The PDK used here is ASAP7 with modified .lib files: the timing, capacitance and power values were changed, while the .lef, .gds and wire RC files are unchanged. All results below are for the modified .lib, and differ from what the original PDK gives.

--- config.mk ---
export PLATFORM = asap7
export DESIGN_NAME = scope_capture_ctrl
export DESIGN_NICKNAME = d
export VERILOG_FILES = /design/src/rtl/scope_capture_ctrl.sv
export SDC_FILE = /design/constraint.sdc
export NUM_CORES = 1
export LEC_CHECK = 0
export ABC_AREA = 0
export BUFFER_PORTS_ARGS = -buffer_cell BUFx4_ASAP7_75t_R
export CAP_MARGIN = 20
export CORE_ASPECT_RATIO = 0.6
export CORE_MARGIN = 2
export CORE_UTILIZATION = 25
export CORNER = TC
export DETAILED_ROUTE_END_ITERATION = 10
export GPL_ROUTABILITY_DRIVEN = 1
export GPL_TIMING_DRIVEN = 0
export HOLD_SLACK_MARGIN = 8.0
export SYNTH_ARGS = -nofsm -noshare
export SYNTH_HDL_FRONTEND = slang
export SYNTH_SLANG_ARGS = --single-unit
export TC_NLDM_LIB_FILES = /design/modified/asap7sc7p5t_AO_RVT_TT_nldm_211120.lib /design/modified/asap7sc7p5t_INVBUF_RVT_TT_nldm_220122.lib /design/modified/asap7sc7p5t_OA_RVT_TT_nldm_211120.lib /design/modified/asap7sc7p5t_SIMPLE_RVT_TT_nldm_211120.lib /design/modified/asap7sc7p5t_SEQ_RVT_TT_nldm_220123.lib
--- constraint.sdc ---
# times in ps, capacitances in fF
create_clock -name clk -period 1310 [get_ports clk]
set_input_delay 0 -clock clk [delete_from_list [all_inputs] [get_ports clk]]
set_output_delay 0 -clock clk [all_outputs]
set_load 2 [all_outputs]
--- src/rtl/scope_capture_ctrl.sv ---
// scope_capture_ctrl: capture run sequencer, trigger config register, buffer port mux.
// Optional feature macro SCOPE_PREFILL_EN: hold off triggers until the buffer history is full.
module scope_capture_ctrl #(
    parameter int NSIG = 1,
    parameter int AW   = 10
) (
    input  logic              clk,
    input  logic              rst_n,
    input  logic [7:0]        din,
    input  logic              dlatch,
    output logic [7:0]        dout,
    input  logic [NSIG-1:0]   sigout,
    input  logic              triggered,
    output logic [3*NSIG-1:0] conf,
    output logic              mem_we,
    output logic [AW-1:0]     mem_addr,
    output logic [NSIG-1:0]   mem_wdata,
    input  logic [NSIG-1:0]   mem_rdata
);

    localparam logic [1:0] S_IDLE = 2'd0;
    localparam logic [1:0] S_ARM  = 2'd1;
    localparam logic [1:0] S_RUN  = 2'd2;
    localparam logic [1:0] S_DONE = 2'd3;
    localparam int CW = 3 * NSIG;

    logic [1:0]      state;
    logic [1:0]      state_nx;
    logic [CW-1:0]   conf_q;
    logic [AW-1:0]   post;
    logic [AW-1:0]   cnt;
    logic [AW-1:0]   waddr;
    logic [AW-1:0]   raddr;
    logic            rbmode;
    logic [7:0]      dout_q;
    logic [7:0]      rd8;
    logic [CW+2:0]   conf_sh;
    logic [AW+5:0]   post_sh;

    logic is_ctl;
    logic c_arm;
    logic c_abort;
    logic c_rrst;
    logic c_rnext;
    logic c_post;
    logic c_conf;
    logic capturing;
    logic trig_ok;

    assign is_ctl  = dlatch && (din[7:6] == 2'b00);
    assign c_arm   = is_ctl && (din[5:0] == 6'h00);
    assign c_abort = is_ctl && (din[5:0] == 6'h01);
    assign c_rrst  = is_ctl && (din[5:0] == 6'h02);
    assign c_rnext = is_ctl && (din[5:0] == 6'h03);
    assign c_post  = dlatch && (din[7:6] == 2'b01);
    assign c_conf  = dlatch && (din[7:6] == 2'b10);

    assign capturing = (state == S_ARM) || (state == S_RUN);
    assign conf_sh   = {conf_q, din[2:0]};
    assign post_sh   = {post, din[5:0]};

`ifdef SCOPE_PREFILL_EN
    logic [AW-1:0] fill;

    // ~post == 2^AW-1-post: pre-trigger samples needed for a full history
    assign trig_ok = triggered && (fill >= ~post);

    always_ff @(posedge clk or negedge rst_n) begin
        if (!rst_n) begin
            fill <= '0;
        end else if (c_arm) begin
            fill <= '0;
        end else if ((state == S_ARM) && (fill != '1)) begin
            fill <= fill + 1'b1;
        end
    end
`else
    assign trig_ok = triggered;
`endif

    // host commands override the capture sequence in the same cycle
    always_comb begin
        state_nx = state;
        unique case (state)
            S_ARM: begin
                if (trig_ok) begin
                    state_nx = (post == '0) ? S_DONE : S_RUN;
                end
            end
            S_RUN: begin
                if (cnt == AW'(1)) begin
                    state_nx = S_DONE;
                end
            end
            default: ;
        endcase
        if (c_arm) begin
            state_nx = S_ARM;
        end else if (c_abort) begin
            state_nx = S_IDLE;
        end
    end

    always_ff @(posedge clk or negedge rst_n) begin
        if (!rst_n) begin
            state <= S_IDLE;
            cnt   <= '0;
        end else begin
            state <= state_nx;
            if ((state == S_ARM) && trig_ok) begin
                cnt <= post;
            end else if (state == S_RUN) begin
                cnt <= cnt - 1'b1;
            end
        end
    end

    always_ff @(posedge clk or negedge rst_n) begin
        if (!rst_n) begin
            waddr <= '0;
        end else if (c_arm) begin
            waddr <= '0;
        end else if (capturing) begin
            waddr <= waddr + 1'b1;
        end
    end

    always_ff @(posedge clk or negedge rst_n) begin
        if (!rst_n) begin
            raddr  <= '0;
            rbmode <= 1'b0;
        end else begin
            unique case (1'b1)
                c_arm, c_abort: rbmode <= 1'b0;
                c_rrst: begin
                    if (!capturing) begin
                        raddr  <= waddr;
                        rbmode <= 1'b1;
                    end
                end
                c_rnext: begin
                    if (!capturing && rbmode) begin
                        raddr <= raddr + 1'b1;
                    end
                end
                default: ;
            endcase
        end
    end

    always_ff @(posedge clk or negedge rst_n) begin
        if (!rst_n) begin
            conf_q <= '0;
            post   <= '0;
        end else if (!capturing) begin
            if (c_conf) begin
                conf_q <= conf_sh[CW-1:0];
            end
            if (c_post) begin
                post <= post_sh[AW-1:0];
            end
        end
    end

    always_comb begin
        rd8 = '0;
        rd8[NSIG-1:0] = mem_rdata;
    end

    always_ff @(posedge clk or negedge rst_n) begin
        if (!rst_n) begin
            dout_q <= '0;
        end else if (rbmode) begin
            dout_q <= rd8;
        end else begin
            dout_q <= {6'b0, state};
        end
    end

    assign dout      = dout_q;
    assign conf      = conf_q;
    assign mem_we    = capturing;
    assign mem_addr  = capturing ? waddr : raddr;
    assign mem_wdata = sigout;

endmodule
--- asap7_excerpts/config.mk ---
# Excerpt of asap7/config.mk
# A value set with ?= is a default, which the design's own settings replace.
export DONT_USE_CELLS          = *x1p*_ASAP7* *xp*_ASAP7*
export DONT_USE_CELLS          += SDF* ICG*
export IO_PLACER_H             ?= M4
export IO_PLACER_V             ?= M5
export PLACE_DENSITY ?= 0.60
export MIN_ROUTING_LAYER       ?= M2
export MIN_CLK_ROUTING_LAYER   ?= M4
export MAX_ROUTING_LAYER       ?= M7
--- asap7_excerpts/tech.lef ---
# Excerpt of asap7/lef/asap7_tech_1x_201209.lef
LAYER M1
  TYPE ROUTING ;
  DIRECTION VERTICAL ;
  PITCH 0.036 ;
  WIDTH 0.018 ;
END M1
LAYER M2
  TYPE ROUTING ;
  DIRECTION HORIZONTAL ;
  WIDTH 0.018 ;
  PITCH 0.045 0.036 ;
END M2
LAYER M3
  TYPE ROUTING ;
  DIRECTION VERTICAL ;
  PITCH 0.036 ;
  WIDTH 0.018 ;
END M3
LAYER M4
  TYPE ROUTING ;
  DIRECTION HORIZONTAL ;
  PITCH 0.048 ;
  WIDTH 0.024 ;
END M4
LAYER M5
  TYPE ROUTING ;
  DIRECTION VERTICAL ;
  PITCH 0.048 ;
  WIDTH 0.024 ;
END M5
LAYER M6
  TYPE ROUTING ;
  DIRECTION HORIZONTAL ;
  PITCH 0.064 ;
  WIDTH 0.032 ;
END M6
LAYER M7
  TYPE ROUTING ;
  DIRECTION VERTICAL ;
  PITCH 0.064 ;
  WIDTH 0.032 ;
  TYPE ROUTING ;
  DIRECTION VERTICAL ;
END M7
# Excerpt of asap7/lef/asap7sc7p5t_28_R_1x_220121a.lef
SITE asap7sc7p5t
  CLASS CORE ;
  SIZE 0.054 BY 0.270 ;
END asap7sc7p5t
--- asap7_excerpts/setRC.tcl ---
# Excerpt of asap7/setRC.tcl
# Resistance in kohm and capacitance in fF, per um of wire. Final timing uses extracted values instead.
set_layer_rc -layer M2 -resistance 4.62311E-02 -capacitance 1.84542E-01
set_layer_rc -layer M3 -resistance 3.63251E-02 -capacitance 1.53955E-01
set_layer_rc -layer M4 -resistance 2.03083E-02 -capacitance 1.89434E-01
set_layer_rc -layer M5 -resistance 1.93005E-02 -capacitance 1.71593E-01
set_layer_rc -layer M6 -resistance 1.18619E-02 -capacitance 1.76146E-01
set_layer_rc -layer M7 -resistance 1.25311E-02 -capacitance 1.47030E-01
set_wire_rc -signal -resistance 3.23151E-02 -capacitance 1.73323E-01
set_wire_rc -clock -resistance 5.13971E-02 -capacitance 1.44549E-01
--- asap7_excerpts/modified/cells.lib ---
/* modified .lib: these are not the original PDK's values */
/* An excerpt, not the whole library; the values are the modified ones that the flow read. It holds,
   for a selection of cell families, the type with the most instances after synthesis of run 1. Some
   cells of the worst setup path after synthesis of run 1 are included. Delay tables are given for
   some arcs of that path, cut to the rows and columns near its slews and loads. Of an arc's
   conditions, only those that set its delay on the path are kept. Further tables are examples, with
   their first few index points only. Units and nominal conditions, the same in each file, are given
   once. Other cells, attributes and tables are omitted. */
/* /design/modified/asap7sc7p5t_AO_RVT_TT_nldm_211120.lib (modified) */
library (asap7sc7p5t_AO_RVT_TT_nldm_211120) {
  delay_model : table_lookup;
  capacitive_load_unit (1,ff);
  leakage_power_unit : "1pW";
  time_unit : "1ps";
  voltage_unit : "1V";
  nom_voltage : 0.7;
  lu_table_template (delay_template_7x7_x1) {
    variable_1 : input_net_transition;
    variable_2 : total_output_net_capacitance;
  }
  power_lut_template (power_template_7x7_x1) {
    variable_1 : input_transition_time;
    variable_2 : total_output_net_capacitance;
  }
  cell (AO21x1_ASAP7_75t_R) {
    area : 0.08748;
    leakage_power () {
      value : 55.8132;
    }
    pin (Y) {
      direction : output;
      function : "(A1 * A2) + (B)";
      max_capacitance : 46.08;
      internal_power () {
        related_pin : "B";
        when : "(!A1 * !A2)";
        rise_power (power_template_7x7_x1) {
          index_1 ("5, 10, 20");
          index_2 ("0.72, 1.44, 2.88");
          values ( \
            "0.0606432, 0.0630756, 0.065067", \
            "0.0581472, 0.0604422, 0.0625068", \
            "0.0557016, 0.0576358, 0.0602412" \
          );
        }
      }
    }
    pin (A1) {
      direction : input;
      capacitance : 0.500422;
    }
    pin (A2) {
      direction : input;
      capacitance : 0.513018;
    }
    pin (B) {
      direction : input;
      capacitance : 0.513663;
    }
  }
  cell (AOI21x1_ASAP7_75t_R) {
    area : 0.11664;
    pin (Y) {
      direction : output;
      function : "(!A1 * !B) + (!A2 * !B)";
      max_capacitance : 23.04;
      timing () {
        related_pin : "B";
        timing_sense : negative_unate;
        timing_type : combinational;
        when : "(A1 * !A2)";
        cell_rise (delay_template_7x7_x1) {
          index_1 ("10, 20");
          index_2 ("0.36, 0.72, 1.44");
          values ( \
            "11.9535, 13.6348, 17.0522", \
            "15.1694, 17.2615, 20.7908" \
          );
        }
      }
    }
    pin (A1) {
      direction : input;
      capacitance : 1.00127;
    }
    pin (A2) {
      direction : input;
      capacitance : 0.86696;
    }
    pin (B) {
      direction : input;
      capacitance : 1.02093;
    }
  }
}
/* /design/modified/asap7sc7p5t_INVBUF_RVT_TT_nldm_220122.lib (modified) */
library (asap7sc7p5t_INVBUF_RVT_TT_nldm_211120) {
  lu_table_template (delay_template_7x7_x1) {
    variable_1 : input_net_transition;
    variable_2 : total_output_net_capacitance;
  }
  cell (BUFx2_ASAP7_75t_R) {
    area : 0.0729;
    leakage_power () {
      value : 83.2199;
    }
    pin (Y) {
      direction : output;
      function : "A";
      max_capacitance : 92.16;
    }
    pin (A) {
      direction : input;
      capacitance : 0.502222;
    }
  }
  cell (BUFx6f_ASAP7_75t_R) {
    area : 0.1458;
    pin (Y) {
      direction : output;
      function : "A";
      max_capacitance : 184.32;
      timing () {
        related_pin : "A";
        timing_sense : positive_unate;
        timing_type : combinational;
        cell_fall (delay_template_7x7_x1) {
          index_1 ("40, 80");
          index_2 ("5.76, 11.52");
          values ( \
            "47.6597, 53.9366", \
            "61.3624, 67.9013" \
          );
        }
      }
    }
    pin (A) {
      direction : input;
      capacitance : 1.1307;
    }
  }
  cell (INVx1_ASAP7_75t_R) {
    area : 0.04374;
    leakage_power () {
      value : 24.5562;
    }
    pin (Y) {
      direction : output;
      function : "!A";
      max_capacitance : 46.08;
    }
    pin (A) {
      direction : input;
      capacitance : 0.694319;
    }
  }
  cell (INVx3_ASAP7_75t_R) {
    area : 0.0729;
    pin (Y) {
      direction : output;
      function : "!A";
      max_capacitance : 92.16;
      timing () {
        related_pin : "A";
        timing_sense : negative_unate;
        timing_type : combinational;
        cell_rise (delay_template_7x7_x1) {
          index_1 ("20, 40, 80");
          index_2 ("1.44, 2.88");
          values ( \
            "19.3954, 25.1003", \
            "25.8125, 33.9942", \
            "34.6549, 45.9626" \
          );
        }
      }
    }
    pin (A) {
      direction : input;
      capacitance : 1.97888;
    }
  }
}
/* /design/modified/asap7sc7p5t_OA_RVT_TT_nldm_211120.lib (modified) */
library (asap7sc7p5t_OA_RVT_TT_nldm_211120) {
  lu_table_template (delay_template_7x7_x1) {
    variable_1 : input_net_transition;
    variable_2 : total_output_net_capacitance;
  }
  power_lut_template (power_template_7x7_x1) {
    variable_1 : input_transition_time;
    variable_2 : total_output_net_capacitance;
  }
  cell (OA211x2_ASAP7_75t_R) {
    area : 0.11664;
    pin (Y) {
      direction : output;
      function : "(A1 * B * C) + (A2 * B * C)";
      max_capacitance : 92.16;
      timing () {
        related_pin : "B";
        timing_sense : positive_unate;
        timing_type : combinational;
        when : "(A1 * A2 * C)";
        cell_fall (delay_template_7x7_x1) {
          index_1 ("20, 40, 80, 160");
          index_2 ("1.44, 2.88");
          values ( \
            "46.9589, 51.666", \
            "55.8415, 60.4864", \
            "72.1394, 76.9131", \
            "96.9661, 102.382" \
          );
        }
      }
    }
    pin (A1) {
      direction : input;
      capacitance : 0.439283;
    }
    pin (A2) {
      direction : input;
      capacitance : 0.465217;
    }
    pin (B) {
      direction : input;
      capacitance : 0.354431;
    }
    pin (C) {
      direction : input;
      capacitance : 0.364009;
    }
  }
  cell (OA21x2_ASAP7_75t_R) {
    area : 0.10206;
    leakage_power () {
      value : 135.145;
    }
    pin (Y) {
      direction : output;
      function : "(A1 * B) + (A2 * B)";
      max_capacitance : 92.16;
      internal_power () {
        related_pin : "B";
        when : "(!A1 * A2)";
        rise_power (power_template_7x7_x1) {
          index_1 ("5, 10, 20");
          index_2 ("1.44, 2.88, 5.76");
          values ( \
            "0.0978302, 0.102558, 0.107354", \
            "0.0957446, 0.10033, 0.105249", \
            "0.0933877, 0.0955103, 0.100853" \
          );
        }
      }
    }
    pin (A1) {
      direction : input;
      capacitance : 0.499216;
    }
    pin (A2) {
      direction : input;
      capacitance : 0.526402;
    }
    pin (B) {
      direction : input;
      capacitance : 0.515389;
    }
  }
}
/* /design/modified/asap7sc7p5t_SIMPLE_RVT_TT_nldm_211120.lib (modified) */
library (asap7sc7p5t_SIMPLE_RVT_TT_nldm_211120) {
  lu_table_template (delay_template_7x7_x1) {
    variable_1 : input_net_transition;
    variable_2 : total_output_net_capacitance;
  }
  cell (AND2x2_ASAP7_75t_R) {
    area : 0.08748;
    leakage_power () {
      value : 134.807;
    }
    pin (Y) {
      direction : output;
      function : "(A * B)";
      max_capacitance : 92.16;
      timing () {
        related_pin : "A";
        timing_sense : positive_unate;
        timing_type : combinational;
        cell_rise (delay_template_7x7_x1) {
          index_1 ("5, 10, 20");
          index_2 ("1.44, 2.88");
          values ( \
            "24.3308, 28.8174", \
            "25.8474, 30.3205", \
            "28.738, 33.2034" \
          );
        }
      }
    }
    pin (A) {
      direction : input;
      capacitance : 0.526825;
    }
    pin (B) {
      direction : input;
      capacitance : 0.573691;
    }
  }
  cell (NAND2x1_ASAP7_75t_R) {
    area : 0.08748;
    leakage_power () {
      value : 45.6178;
    }
    pin (Y) {
      direction : output;
      function : "(!A) + (!B)";
      max_capacitance : 46.08;
      timing () {
        related_pin : "A";
        timing_sense : negative_unate;
        timing_type : combinational;
        cell_rise (delay_template_7x7_x1) {
          index_1 ("5, 10, 20");
          index_2 ("0.72, 1.44");
          values ( \
            "16.8109, 21.6129", \
            "19.5899, 24.5495", \
            "25.5161, 30.3823" \
          );
        }
      }
    }
    pin (A) {
      direction : input;
      capacitance : 1.12881;
    }
    pin (B) {
      direction : input;
      capacitance : 1.12898;
    }
  }
  cell (NOR2x1_ASAP7_75t_R) {
    area : 0.08748;
    leakage_power () {
      value : 60.7265;
    }
    pin (Y) {
      direction : output;
      function : "(!A * !B)";
      max_capacitance : 46.08;
    }
    pin (A) {
      direction : input;
      capacitance : 1.31178;
    }
    pin (B) {
      direction : input;
      capacitance : 1.33251;
    }
  }
  cell (NOR3x2_ASAP7_75t_R) {
    area : 0.2916;
    pin (Y) {
      direction : output;
      function : "(!A * !B * !C)";
      max_capacitance : 92.16;
      timing () {
        related_pin : "A";
        timing_sense : negative_unate;
        timing_type : combinational;
        cell_fall (delay_template_7x7_x1) {
          index_1 ("10, 20, 40");
          index_2 ("2.88, 5.76");
          values ( \
            "16.4265, 22.8061", \
            "20.7033, 26.9258", \
            "26.9331, 35.1864" \
          );
        }
      }
    }
    pin (A) {
      direction : input;
      capacitance : 3.48833;
    }
    pin (B) {
      direction : input;
      capacitance : 3.41142;
    }
    pin (C) {
      direction : input;
      capacitance : 3.14699;
    }
  }
  cell (OR3x1_ASAP7_75t_R) {
    area : 0.08748;
    leakage_power () {
      value : 51.369;
    }
    pin (Y) {
      direction : output;
      function : "(A) + (B) + (C)";
      max_capacitance : 46.08;
      timing () {
        related_pin : "A";
        timing_sense : positive_unate;
        timing_type : combinational;
        cell_rise (delay_template_7x7_x1) {
          index_1 ("5, 10, 20");
          index_2 ("0.72, 1.44, 2.88");
          values ( \
            "17.1631, 21.1108, 28.6131", \
            "19.3247, 23.265, 30.7791", \
            "23.0335, 26.9833, 34.5057" \
          );
        }
      }
    }
    pin (A) {
      direction : input;
      capacitance : 0.757132;
    }
    pin (B) {
      direction : input;
      capacitance : 0.707919;
    }
    pin (C) {
      direction : input;
      capacitance : 0.708285;
    }
  }
  cell (TIEHIx1_ASAP7_75t_R) {
    area : 0.04374;
    leakage_power () {
      value : 0.771613;
    }
    pin (H) {
      direction : output;
      function : "1";
    }
  }
  cell (XNOR2x1_ASAP7_75t_R) {
    area : 0.17496;
    pin (Y) {
      direction : output;
      function : "(A * B) + (!A * !B)";
      max_capacitance : 46.08;
      timing () {
        related_pin : "A";
        timing_sense : positive_unate;
        timing_type : combinational;
        when : "B";
        cell_fall (delay_template_7x7_x1) {
          index_1 ("40, 80, 160");
          index_2 ("1.44, 2.88");
          values ( \
            "42.6629, 48.7257", \
            "53.3066, 59.6051", \
            "67.6615, 74.2498" \
          );
        }
      }
    }
    pin (A) {
      direction : input;
      capacitance : 1.47397;
    }
    pin (B) {
      direction : input;
      capacitance : 1.47086;
    }
  }
  cell (XOR2x2_ASAP7_75t_R) {
    area : 0.16038;
    leakage_power () {
      value : 155.542;
    }
    pin (Y) {
      direction : output;
      function : "(A * !B) + (!A * B)";
      max_capacitance : 92.16;
    }
    pin (A) {
      direction : input;
      capacitance : 0.893212;
    }
    pin (B) {
      direction : input;
      capacitance : 0.94287;
    }
  }
}
/* /design/modified/asap7sc7p5t_SEQ_RVT_TT_nldm_220123.lib (modified) */
library (asap7sc7p5t_SEQ_RVT_TT_nldm_220123) {
  lu_table_template (delay_template_7x7) {
    variable_1 : input_net_transition;
    variable_2 : total_output_net_capacitance;
  }
  power_lut_template (passive_power_template_7x1) {
    variable_1 : input_transition_time;
  }
  cell (DFFASRHQNx1_ASAP7_75t_R) {
    area : 0.37908;
    leakage_power () {
      value : 147.163;
    }
    pin (QN) {
      direction : output;
      function : "IQN";
      max_capacitance : 46.08;
      timing () {
        related_pin : "CLK";
        timing_sense : non_unate;
        timing_type : rising_edge;
        cell_fall (delay_template_7x7) {
          index_1 ("5, 10");
          index_2 ("2.88, 5.76");
          values ( \
            "139.809, 167.742", \
            "143.406, 171.339" \
          );
        }
      }
    }
    pin (CLK) {
      direction : input;
      capacitance : 0.490673;
      internal_power () {
        when : "(!D * !RESETN * !SETN * !QN)";
        rise_power (passive_power_template_7x1) {
          index_1 ("5, 10");
          values ( \
            "0.277695, 0.274672" \
          );
        }
      }
    }
    pin (D) {
      direction : input;
      capacitance : 0.59538;
    }
    pin (RESETN) {
      direction : input;
      capacitance : 0.784177;
    }
    pin (SETN) {
      direction : input;
      capacitance : 1.14422;
    }
    ff (IQN,IQNN) {
      clear : "!SETN";
      clocked_on : "CLK";
      next_state : "!D";
      preset : "!RESETN";
    }
  }
}
Results with the modified .lib:
## Use of the excerpt's cells after synthesis of run 1

Instances and area:

| cell type | number | total area (um2) |
|---|---|---|
| DFFASRHQNx1 | 48 | 18.196 |
| INVx1 | 38 | 1.662 |
| AO21x1 | 27 | 2.362 |
| NAND2x1 | 22 | 1.925 |
| OA21x2 | 21 | 2.143 |
| BUFx2 | 18 | 1.312 |
| NOR2x1 | 15 | 1.312 |
| AND2x2 | 11 | 0.962 |
| OR3x1 | 11 | 0.962 |
| AOI21x1 | 7 | 0.816 |
| BUFx6f | 4 | 0.583 |
| XOR2x2 | 3 | 0.481 |
| NOR3x2 | 1 | 0.292 |
| XNOR2x1 | 1 | 0.175 |
| OA211x2 | 1 | 0.117 |
| INVx3 | 1 | 0.073 |
| TIEHIx1 | 1 | 0.044 |
| other types (23) | 71 | 8.034 |
| all cells | 301 | 41.451 |

## Slew, load and delay along the worst setup path after synthesis of run 1

Ideal clock, no wire load.

- Path kind: reg2reg
- Launch clock arrival: 0.0 ps

Arcs:

| cell type | timing arc | edges | input transition (ps) | fanout | load (fF) | arc delay (ps) |
|---|---|---|---|---|---|---|
| DFFASRHQNx1 | CLK -> QN | rise -> fall | 0.0 | 6 | 4.28 | 149.8 |
| XNOR2x1 | A -> Y | fall -> fall | 97.9 | 2 | 1.83 | 58.2 |
| BUFx6f | A -> Y | fall -> fall | 41.4 | 10 | 8.42 | 51.1 |
| INVx3 | A -> Y | fall -> rise | 24.6 | 2 | 1.89 | 22.8 |
| BUFx6f | A -> Y | rise -> rise | 24.9 | 10 | 12.67 | 45.7 |
| NOR3x2 | A -> Y | rise -> fall | 37.1 | 9 | 5.47 | 33.2 |
| OA211x2 | B -> Y | fall -> fall | 47.4 | 1 | 1.02 | 57.5 |
| AOI21x1 | B -> Y | fall -> rise | 16.6 | 1 | 0.60 | 15.3 |

- Data arrival time: 433.6 ps
- Required time: 1250.7 ps
- Slack: 817.1 ps

Results with the modified .lib:
==> results of run 1 <==
through the flow:
stage,hold WS [ps],setup slack (ps)
6_report,13.5,675
3_3_place_gp,17.4,777
5_1_grt,10.2,656
4_1_cts,11.8,673
2_1_floorplan,-44.0,817
3_5_place_dp,18.1,775
where the power goes:
part	total (W)	internal, W	leakage [nW]	switching (W)
combinational	0.000107	0.0000459	18.0	0.0000609
sequential	0.0000758	0.0000601	4.10	0.0000157
clock	0.0000187	0.00000463	0.430	0.0000141
flip-flops by register name (all words and copies together), names as in the netlist:
name,flops
waddr,10
raddr,10
state,2
conf,3
post,10
rbmode,1
dout,2
cnt,10
layout make-up:
type | count | area (um2)
clock buffer | 6 | 0.583
fill | 779 | 109
buffer | 27 | 2.36
timing repair buffer | 62 | 5.41
multi-input combinational | 185 | 19.1
clock inverter | 1 | 0.0583
tie | 54 | 2.36
sequential | 48 | 18.2
tap | 72 | 2.10
inverter | 39 | 1.74
worst min-delay path: cells and delay by family:
family,cells,cell delay (ps)
buffers and inverters,4,130
AO/OA/AOI/OAI,1,23
path summary, 6_finish.rpt:
path,to,slack (ps),cells past startpoint
setup / recovery,mem_addr[6],675,8
hold / removal,post[4],13,5
setup reg to reg,raddr[0],769,7
hold reg to reg,raddr[9],124,2
max in group asynchronous,waddr[6],1232,6
min in group asynchronous,waddr[1],16,6
Yosys cell counts (all sizes together):
library cell,instances,area (um2)
DFFASRHQN,48,18.2
INV,39,1.74
AO21,27,2.36
BUF,27,2.36
NAND2,22,1.92
OA21,21,2.14
NOR2,15,1.31
AND2,12,1.11
AND3,12,1.08
OR3,12,1.06
OAI21,8,0.933
AND4,7,0.714
AOI21,7,0.816
OR4,6,0.642
AO22,5,0.656
AO221,4,0.583
OR2,4,0.350
AND5,3,0.350
AO32,3,0.350
OR5,3,0.350
XNOR2,3,0.496
XOR2,3,0.481
AOI22,2,0.292
NOR3,2,0.452
AOI211,1,0.175
OA211,1,0.117
OA222,1,0.175
OA22,1,0.146
TIEHI,1,0.0437
TIELO,1,0.0437
cell families (layout without fill, tap and decap cells):
logic type                after synthesis  count (layout)  synth area share (%)
AOI/OAI and AO/OA                      81              81                  21.1
xor gates and xnor gates                6               6                  2.36
buffers and inverters                  66             135                  9.88
DFF                                    48              48                  43.9
other                                   2              54                 0.211
and+or+nand+nor                        98              98                  22.5
layout by cell type (no fill, tap or decap), types with 2 or more instances in the layout:
cell | netlist | routed
AND3x1 | 10 | 10
AND3x2 | 2 | 2
BUFx4 | 0 | 32
BUFx2 | 18 | 53
OR3x1 | 11 | 11
OR4x2 | 2 | 2
XNOR2x2 | 2 | 2
NAND2x1 | 22 | 22
AO21x1 | 27 | 27
AO22x1 | 5 | 5
OAI21x1 | 8 | 8
AOI22x1 | 2 | 2
OA21x2 | 21 | 21
OR2x2 | 4 | 4
NOR2x1 | 15 | 15
TIELOx1 | 1 | 6
AOI21x1 | 7 | 7
AND5x1 | 3 | 3
AND4x1 | 7 | 7
BUFx6f | 4 | 4
XOR2x2 | 3 | 3
AND2x2 | 11 | 11
AO32x1 | 3 | 3
AO221x1 | 4 | 4
OR5x1 | 3 | 3
OR4x1 | 4 | 4
INVx1 | 38 | 38
DFFASRHQNx1 | 48 | 48
BUFx3 | 4 | 4
TIEHIx1 | 1 | 48
routing by layer:
layer  vias to the layer above  GRT usage, %  wire [um]
M1                        1196             -          -
M2                        1782          10.8        450
M3                         172          6.26        387
M4                          28          1.60         90
M5                           0         0.791         19
M6                           0             0          0
M7                           -             0          0
==> flow_summary.json, run 1 <==
{
  "vias": 3178,
  "finish.instance_area_um2": 51.9,
  "grt_max_degree": 49,
  "start_kind": "flop",
  "hold_path.class": "in2reg",
  "area_delta_synth_final_pct": 25.1,
  "core_area_um2": 161,
  "fin_cells": 494,
  "cp_slowest_cell": "DFFASRHQNx1",
  "post-route-util_pct": 32.3,
  "dr.pass1.iters": 4,
  "drive_gt1_share_pct": 35.1,
  "power_density_nw_per_um2": 3880,
  "path_clk_slew_ps": 44,
  "place_inst": 452,
  "layout.nets": 436,
  "fp.dieW_um": 20.6,
  "synth_cells": 301,
  "place_area_um2": 48.6,
  "clkSinkCount": 48,
  "ys_ff_latch": 48,
  "postCtsSetupBuffers": 0,
  "clock_path_buffers": 2,
  "slowest_delay_ps": 183,
  "tns_ps": 0,
  "ys_types": 40,
  "crit_path_end_kind": "output pin",
  "grt_pass1_wl_um": 1460,
  "critPathArrivalTime_ps": 635,
  "leakage_nw": 22.5,
  "critPathTopFamily": "buffers and inverters",
  "skew_ps": 6.18,
  "numPortBuffers": 27,
  "power_w": 0.000201,
  "first_global_vias": 2720,
  "cts.hold.buffers_added": 35,
  "initial_utilization_pct": 25.8,
  "critPathBufInv": 5,
  "cts_htree_levels": 2,
  "cts_root_buf": "BUFx4",
  "hold_violations": 0,
  "ios": 37,
  "place_hpwl_um": 710,
  "die_area_um2": 288,
  "slew_viol_final": 0,
  "gp_congestion": 0.540,
  "rows": 36,
  "synth-seq-area-share_pct": 43.9,
  "cts_tree": "done",
  "crit_required_ps": 1310,
  "fp.dieH_um": 14.0,
  "criticalPathCategory": "reg2out",
  "wl_per_cell_um": 1.92,
  "crit_top_cell": "BUFx6f",
  "drc": 0,
  "cts_buffers": 5,
  "grt_overflow": 0,
  "routed_via_density": 6.43,
  "min_period_ps": 635,
  "clk_latency_ps": 97,
  "postSynthAreaPerCell_um2": 0.138,
  "cap_viol_max_count": 0,
  "vdd_drop_max_mv": 0.762,
  "routed_wl_um": 948,
  "setup_viol": 0,
  "grt.total_usage_pct": 3.96,
  "antennaDiodeCount": 0,
  "drt_iter0_drc": 91,
  "status": "completed",
  "yosysWarnings": 1,
  "worst_pin_slew_ps": 129,
  "r2r_start": "state[0]",
  "slew_headroom_pct": 59.7,
  "finalCritPeriodShare_pct": 48.5,
  "crit_chain": "XNOR2x1, BUFx6f, INVx3, BUFx6f, BUFx4f, NAND2x1, OA21x2, BUFx4",
  "crit_start": "state[0]",
  "netlist_area_um2": 41.5,
  "rsz0062_at_grt": "false",
  "crit_path_max_fanout": 10,
  "ant_nets": 0,
  "fmax_mhz": 1570,
  "min_from": "din[4]"
}
(Power assumes the default switching activity.)
==> inputs of run 2 (changes only) <==
clock period = 515 ps   (was 1310 ps; I/O delays follow)
Results with the modified .lib:
==> flow_summary.json, run 2 (same netlist as run 1, synthesis figures left out) <==
{
  "crit_path_max_fanout": 6,
  "routed_wl_um": 991,
  "leakage_nw": 25.0,
  "dp_slack_ps": -20.0,
  "finish.instance_area_um2": 54.1,
  "slowest_delay_ps": 155,
  "core_area_um2": 161,
  "fp.dieW_um": 20.6,
  "antennaDiodeCount": 0,
  "clock_path_buffers": 2,
  "finalCritPeriodShare_pct": 102,
  "ios": 37,
  "crit_path_end_kind": "output pin",
  "post-route-util_pct": 33.7,
  "worst_pin_slew_ps": 126,
  "rows": 36,
  "vias": 3257,
  "start_kind": "flop",
  "fin_cells": 508,
  "crit_required_ps": 515,
  "ant_nets": 0,
  "criticalPathCategory": "reg2out",
  "hold_violations": 0,
  "final_common_cell": "BUFx2",
  "area_delta_synth_final_pct": 30.5,
  "clkSinkCount": 48,
  "worst_r2r_path_depth": 8,
  "grt_overflow": 0,
  "cts_tree": "done",
  "hold_path.class": "in2reg",
  "drt_iter0_drc": 79,
  "cap_viol_max_count": 0,
  "routed_via_density": 6.41,
  "numPortBuffers": 27,
  "setup_viol": 4,
  "slew_headroom_pct": 60.7,
  "first_global_vias": 2781,
  "grt.total_usage_pct": 4.10,
  "cts_root_buf": "BUFx4",
  "status": "finished with violations",
  "skew_ps": 6.16,
  "layout.nets": 450,
  "fin_ws_ps": -8.87,
  "vdd_drop_max_mv": 2.09,
  "crit_chain": "XNOR2x1, BUFx6f, INVx5, BUFx12f, BUFx12f, NAND2x2, OA21x2, BUFx6f",
  "cts_htree_levels": 2,
  "gp_congestion": 0.540,
  "dr.pass1.iters": 4,
  "fp.dieH_um": 14.0,
  "fmax_mhz": 1910,
  "min_from": "din[5]",
  "initial_utilization_pct": 25.8,
  "clk_latency_ps": 98,
  "hold_ws_ps": 16.4,
  "r2r_start": "state[1]",
  "violations": "negative setup slack",
  "die_area_um2": 288,
  "cts_buffers": 5,
  "drc": 0,
  "min_period_ps": 524,
  "place_inst": 452,
  "rsz0062_at_grt": "true",
  "power_density_nw_per_um2": 10300,
  "path_clk_slew_ps": 44,
  "whs_path_depth": 5,
  "critPathTopFamily": "buffers and inverters",
  "wl_per_cell_um": 1.95,
  "r2r_slack_ps": -3,
  "worstHoldEndpoint": "post[5]",
  "grt_pass1_wl_um": 1500,
  "regToRegEndpoint": "raddr[0]",
  "critPathBufInv": 5,
  "grt_max_degree": 49,
  "critPathArrivalTime_ps": 524,
  "final_cell_mix": "BUFx2 (52), DFFASRHQNx1 (48), TIEHIx1 (48)",
  "drive_gt1_share_pct": 37.4,
  "slew_viol_final": 0,
  "place_hpwl_um": 710,
  "cp_slowest_cell": "DFFASRHQNx1",
  "place_area_um2": 48.6
}
[run 2: worst max-delay path by stage]
stage,from,end,depth (start not counted)
CTS,state[1],mem_addr[2],7
floorplan,state[0],raddr[0],7
global route,state[1],mem_addr[2],7
detailed placement,state[0],raddr[0],7
global placement,state[0],raddr[0],7
finish,state[0],mem_addr[6],8
[run 2: layout make-up]
cell class                 count  area (um2)
timing repair buffer          76        7.26
multi-input combinational    185        19.1
sequential                    48        18.2
tie                           54        2.36
tap                           72        2.10
inverter                      39        1.76
buffer                        27        2.65
clock buffer                   6       0.583
clock inverter                 1      0.0583
fill                         778         107
[run 2: worst reg2reg max path, stage by stage, from the launching register on]
cell,delay (ps)
DFFASRHQNx1,155
XNOR2x1,58
BUFx6f,48
INVx5,21
BUFx4,53
BUFx3,45
NOR3x2,29
OA211x2,58
AOI21x1,16
[run 2: per-stage QoR]
stage          total power (W)  TNS (ps)
2_1_floorplan         0.000391         0
3_3_place_gp          0.000459     -18.0
3_5_place_dp          0.000462     -20.0
4_1_cts               0.000547     -22.6
5_1_grt               0.000579      -213
6_report              0.000555     -24.7
[run 2: repair_timing]
action / in CTS / in global routing
gates cloned: 2 / 0
setup endpoints to repair: 13 / 19
hold endpoints to repair: 83 / 0
setup buffers: 11 / 2
hold buffers: 34 / 0
pin swaps: 4 / 7
[run 2: metal layers]
metal  vias up  wire (um)  GRT usage (%)
M7           -          0              0
M6           0          0              0
M5           0         17          0.791
M4          27        109           1.56
M3         210        409           6.51
M2        1796        454           11.2
M1        1224          -              -
[run 2: power by group]
group / internal [W] / switching (W)
Sequential: 0.000153 / 0.0000386
Clock: 0.0000118 / 0.0000359
Combinational: 0.000144 / 0.000172
==> inputs of run 3 (changes only) <==
RECOVER_POWER = 50   (was not set)
clock period = 547 ps   (was 515 ps; I/O delays follow)
Results with the modified .lib:
==> flow_summary.json, run 3 (same netlist as run 1, synthesis figures left out) <==
{
  "status": "finished with violations",
  "violations": "max-slew violations",
  "leakage_nw": 22.7,
  "criticalPathCategory": "reg2out",
  "cts_buffers": 5,
  "crit_required_ps": 547,
  "cts_htree_levels": 2,
  "slew_headroom_pct": -12.7,
  "setup_viol": 0,
  "regToRegEndpoint": "waddr[9]",
  "finalCritPeriodShare_pct": 96.1,
  "rsz0062_at_grt": "false",
  "skew_ps": 6.50,
  "m2_length_um": 441,
  "multi_input_area_um2": 19.1,
  "r2r_start": "state[1]",
  "cts_tree": "done",
  "drt_iter0_drc": 77,
  "gp_congestion": 0.540,
  "worstHoldEndpoint": "post[4]",
  "die_area_um2": 288,
  "hold_path.class": "in2reg",
  "grt.total_usage_pct": 3.95,
  "antennaDiodeCount": 0,
  "switching_share_pct": 44.8,
  "grt_max_degree": 49,
  "area_delta_synth_final_pct": 25.7,
  "start_kind": "flop",
  "crit_path_end_kind": "output pin",
  "top_layer_used": "M5",
  "p_int_w": 0.000269,
  "crit_path_max_fanout": 19,
  "first_global_vias": 2727,
  "worst_pin_slew_ps": 361,
  "routed_via_density": 6.34,
  "vias": 3151,
  "comb_power_share_pct": 53.9,
  "power_density_nw_per_um2": 9370,
  "fp.dieW_um": 20.6,
  "slew_viol_final": 49,
  "routed_wl_um": 942,
  "final_common_cell": "BUFx2",
  "power.share.clock_pct": 9.2,
  "clkSinkCount": 48,
  "cap_viol_max_count": 0,
  "dr.pass1.iters": 4,
  "sequentialPowerShare_pct": 36.9,
  "min_period_ps": 526,
  "nFillCells": 783,
  "clock_path_buffers": 2,
  "seq_area_um2": 18.2,
  "cts_root_buf": "BUFx4",
  "numPortBuffers": 27,
  "grt_overflow": 0,
  "route.m4.wl_um": 98,
  "fp.dieH_um": 14.0,
  "tns_ps": 0,
  "layout.nets": 439,
  "fmax_mhz": 1900,
  "wl_per_cell_um": 1.90,
  "min_from": "din[4]",
  "path_clk_slew_ps": 45,
  "drc": 0,
  "vdd_drop_max_mv": 2.04,
  "critPathArrivalTime_ps": 526,
  "initial_utilization_pct": 25.8,
  "ant_nets": 0,
  "switching_power_w": 0.000219,
  "rows": 36,
  "ios": 37,
  "dp_slack_ps": 12.0,
  "r2r_slack_ps": 29,
  "place_hpwl_um": 710,
  "core_area_um2": 161,
  "dr_wl_m3_um": 383,
  "clk_latency_ps": 98,
  "fin_ws_ps": 21.3,
  "whs_path_depth": 5,
  "worst_r2r_path_depth": 6,
  "final_cell_mix": "BUFx2 (55), DFFASRHQNx1 (48), TIEHIx1 (48)",
  "hold_violations": 0,
  "drive_gt1_share_pct": 35.5,
  "grt_pass1_wl_um": 1460
}
-- run 3: cell types whose count changed in the layout (fill, tap and decap cells not counted), moves of 2 or more --
cell	change
BUFx4	+6
BUFx2	+3
BUFx6f	-9
BUFx3	-7
BUFx12f	-2
-- run 3: metrics by stage --
| step | hold slack (ps) | instances | area [um2] | utilization [%] | power (W) |
|---|---|---|---|---|---|
| floorplan | -44.0 | 353 | 43.7 | - | 0.000368 |
| global placement | 17.4 | 452 | 48.6 | 30.2 | 0.000432 |
| detailed placement | 18.1 | 452 | 48.6 | 30.2 | 0.000435 |
| CTS | 11.8 | 497 | 52.1 | 32.4 | 0.000488 |
| global route | 10.2 | 497 | 52.1 | 32.4 | 0.000511 |
| finish | 14.0 | 497 | 52.1 | 32.4 | 0.000488 |
-- run 3: layout make-up --
type | count | share of cell area, %
Tap cell | 72 | 4.03
Clock inverter | 1 | 0.112
Multi-Input combinational cell | 185 | 36.6
Inverter | 39 | 3.33
Clock buffer | 6 | 1.12
Buffer | 26 | 4.53
Timing Repair Buffer | 66 | 10.8
Sequential cell | 48 | 34.9
Tie cell | 54 | 4.53
-- run 3: how the worst max path moves through the flow --
stage / startpoint / cells after the start / to / slack [ps]
6_report: state[0] / 7 / mem_addr[0] / 21
4_1_cts: state[0] / 7 / mem_addr[0] / 8
3_5_place_dp: state[0] / 7 / raddr[0] / 12
3_3_place_gp: state[0] / 7 / raddr[0] / 14
2_1_floorplan: state[0] / 7 / raddr[0] / 54
5_1_grt: state[1] / 7 / mem_addr[0] / 5
-- run 3: timing repair --
action,4_1_cts,5_1_grt
hold buffers,35,0
endpoints found under the setup margin,10,3
pin swaps,1,1
setup buffers,4,0
endpoints found under the hold margin,85,0
-- run 3: routing by layer --
layer  global-route usage [%]  vias up
M3                       6.26      191
M1                          -     1202
M5                      0.791        0
M2                       10.7     1733
M7                          0        -
M4                       1.60       25
M6                          0        0
-- run 3: critical path, stage by stage (launching register included) --
cell,delay [ps]
DFFASRHQNx1,155
XNOR2x1,57
BUFx6f,46
INVx3,23
BUFx12f,44
AND2x2,37
AOI21x1,13
BUFx4,52
-- run 3: power groups by stage --
stage	Clock, W	Combinational (W)	Sequential [W]
2_1_floorplan	0	0.000189	0.000179
3_3_place_gp	0	0.000247	0.000184
3_5_place_dp	0	0.000250	0.000185
4_1_cts	0.0000458	0.000262	0.000180
5_1_grt	0.0000488	0.000279	0.000183
6_report	0.0000448	0.000263	0.000180
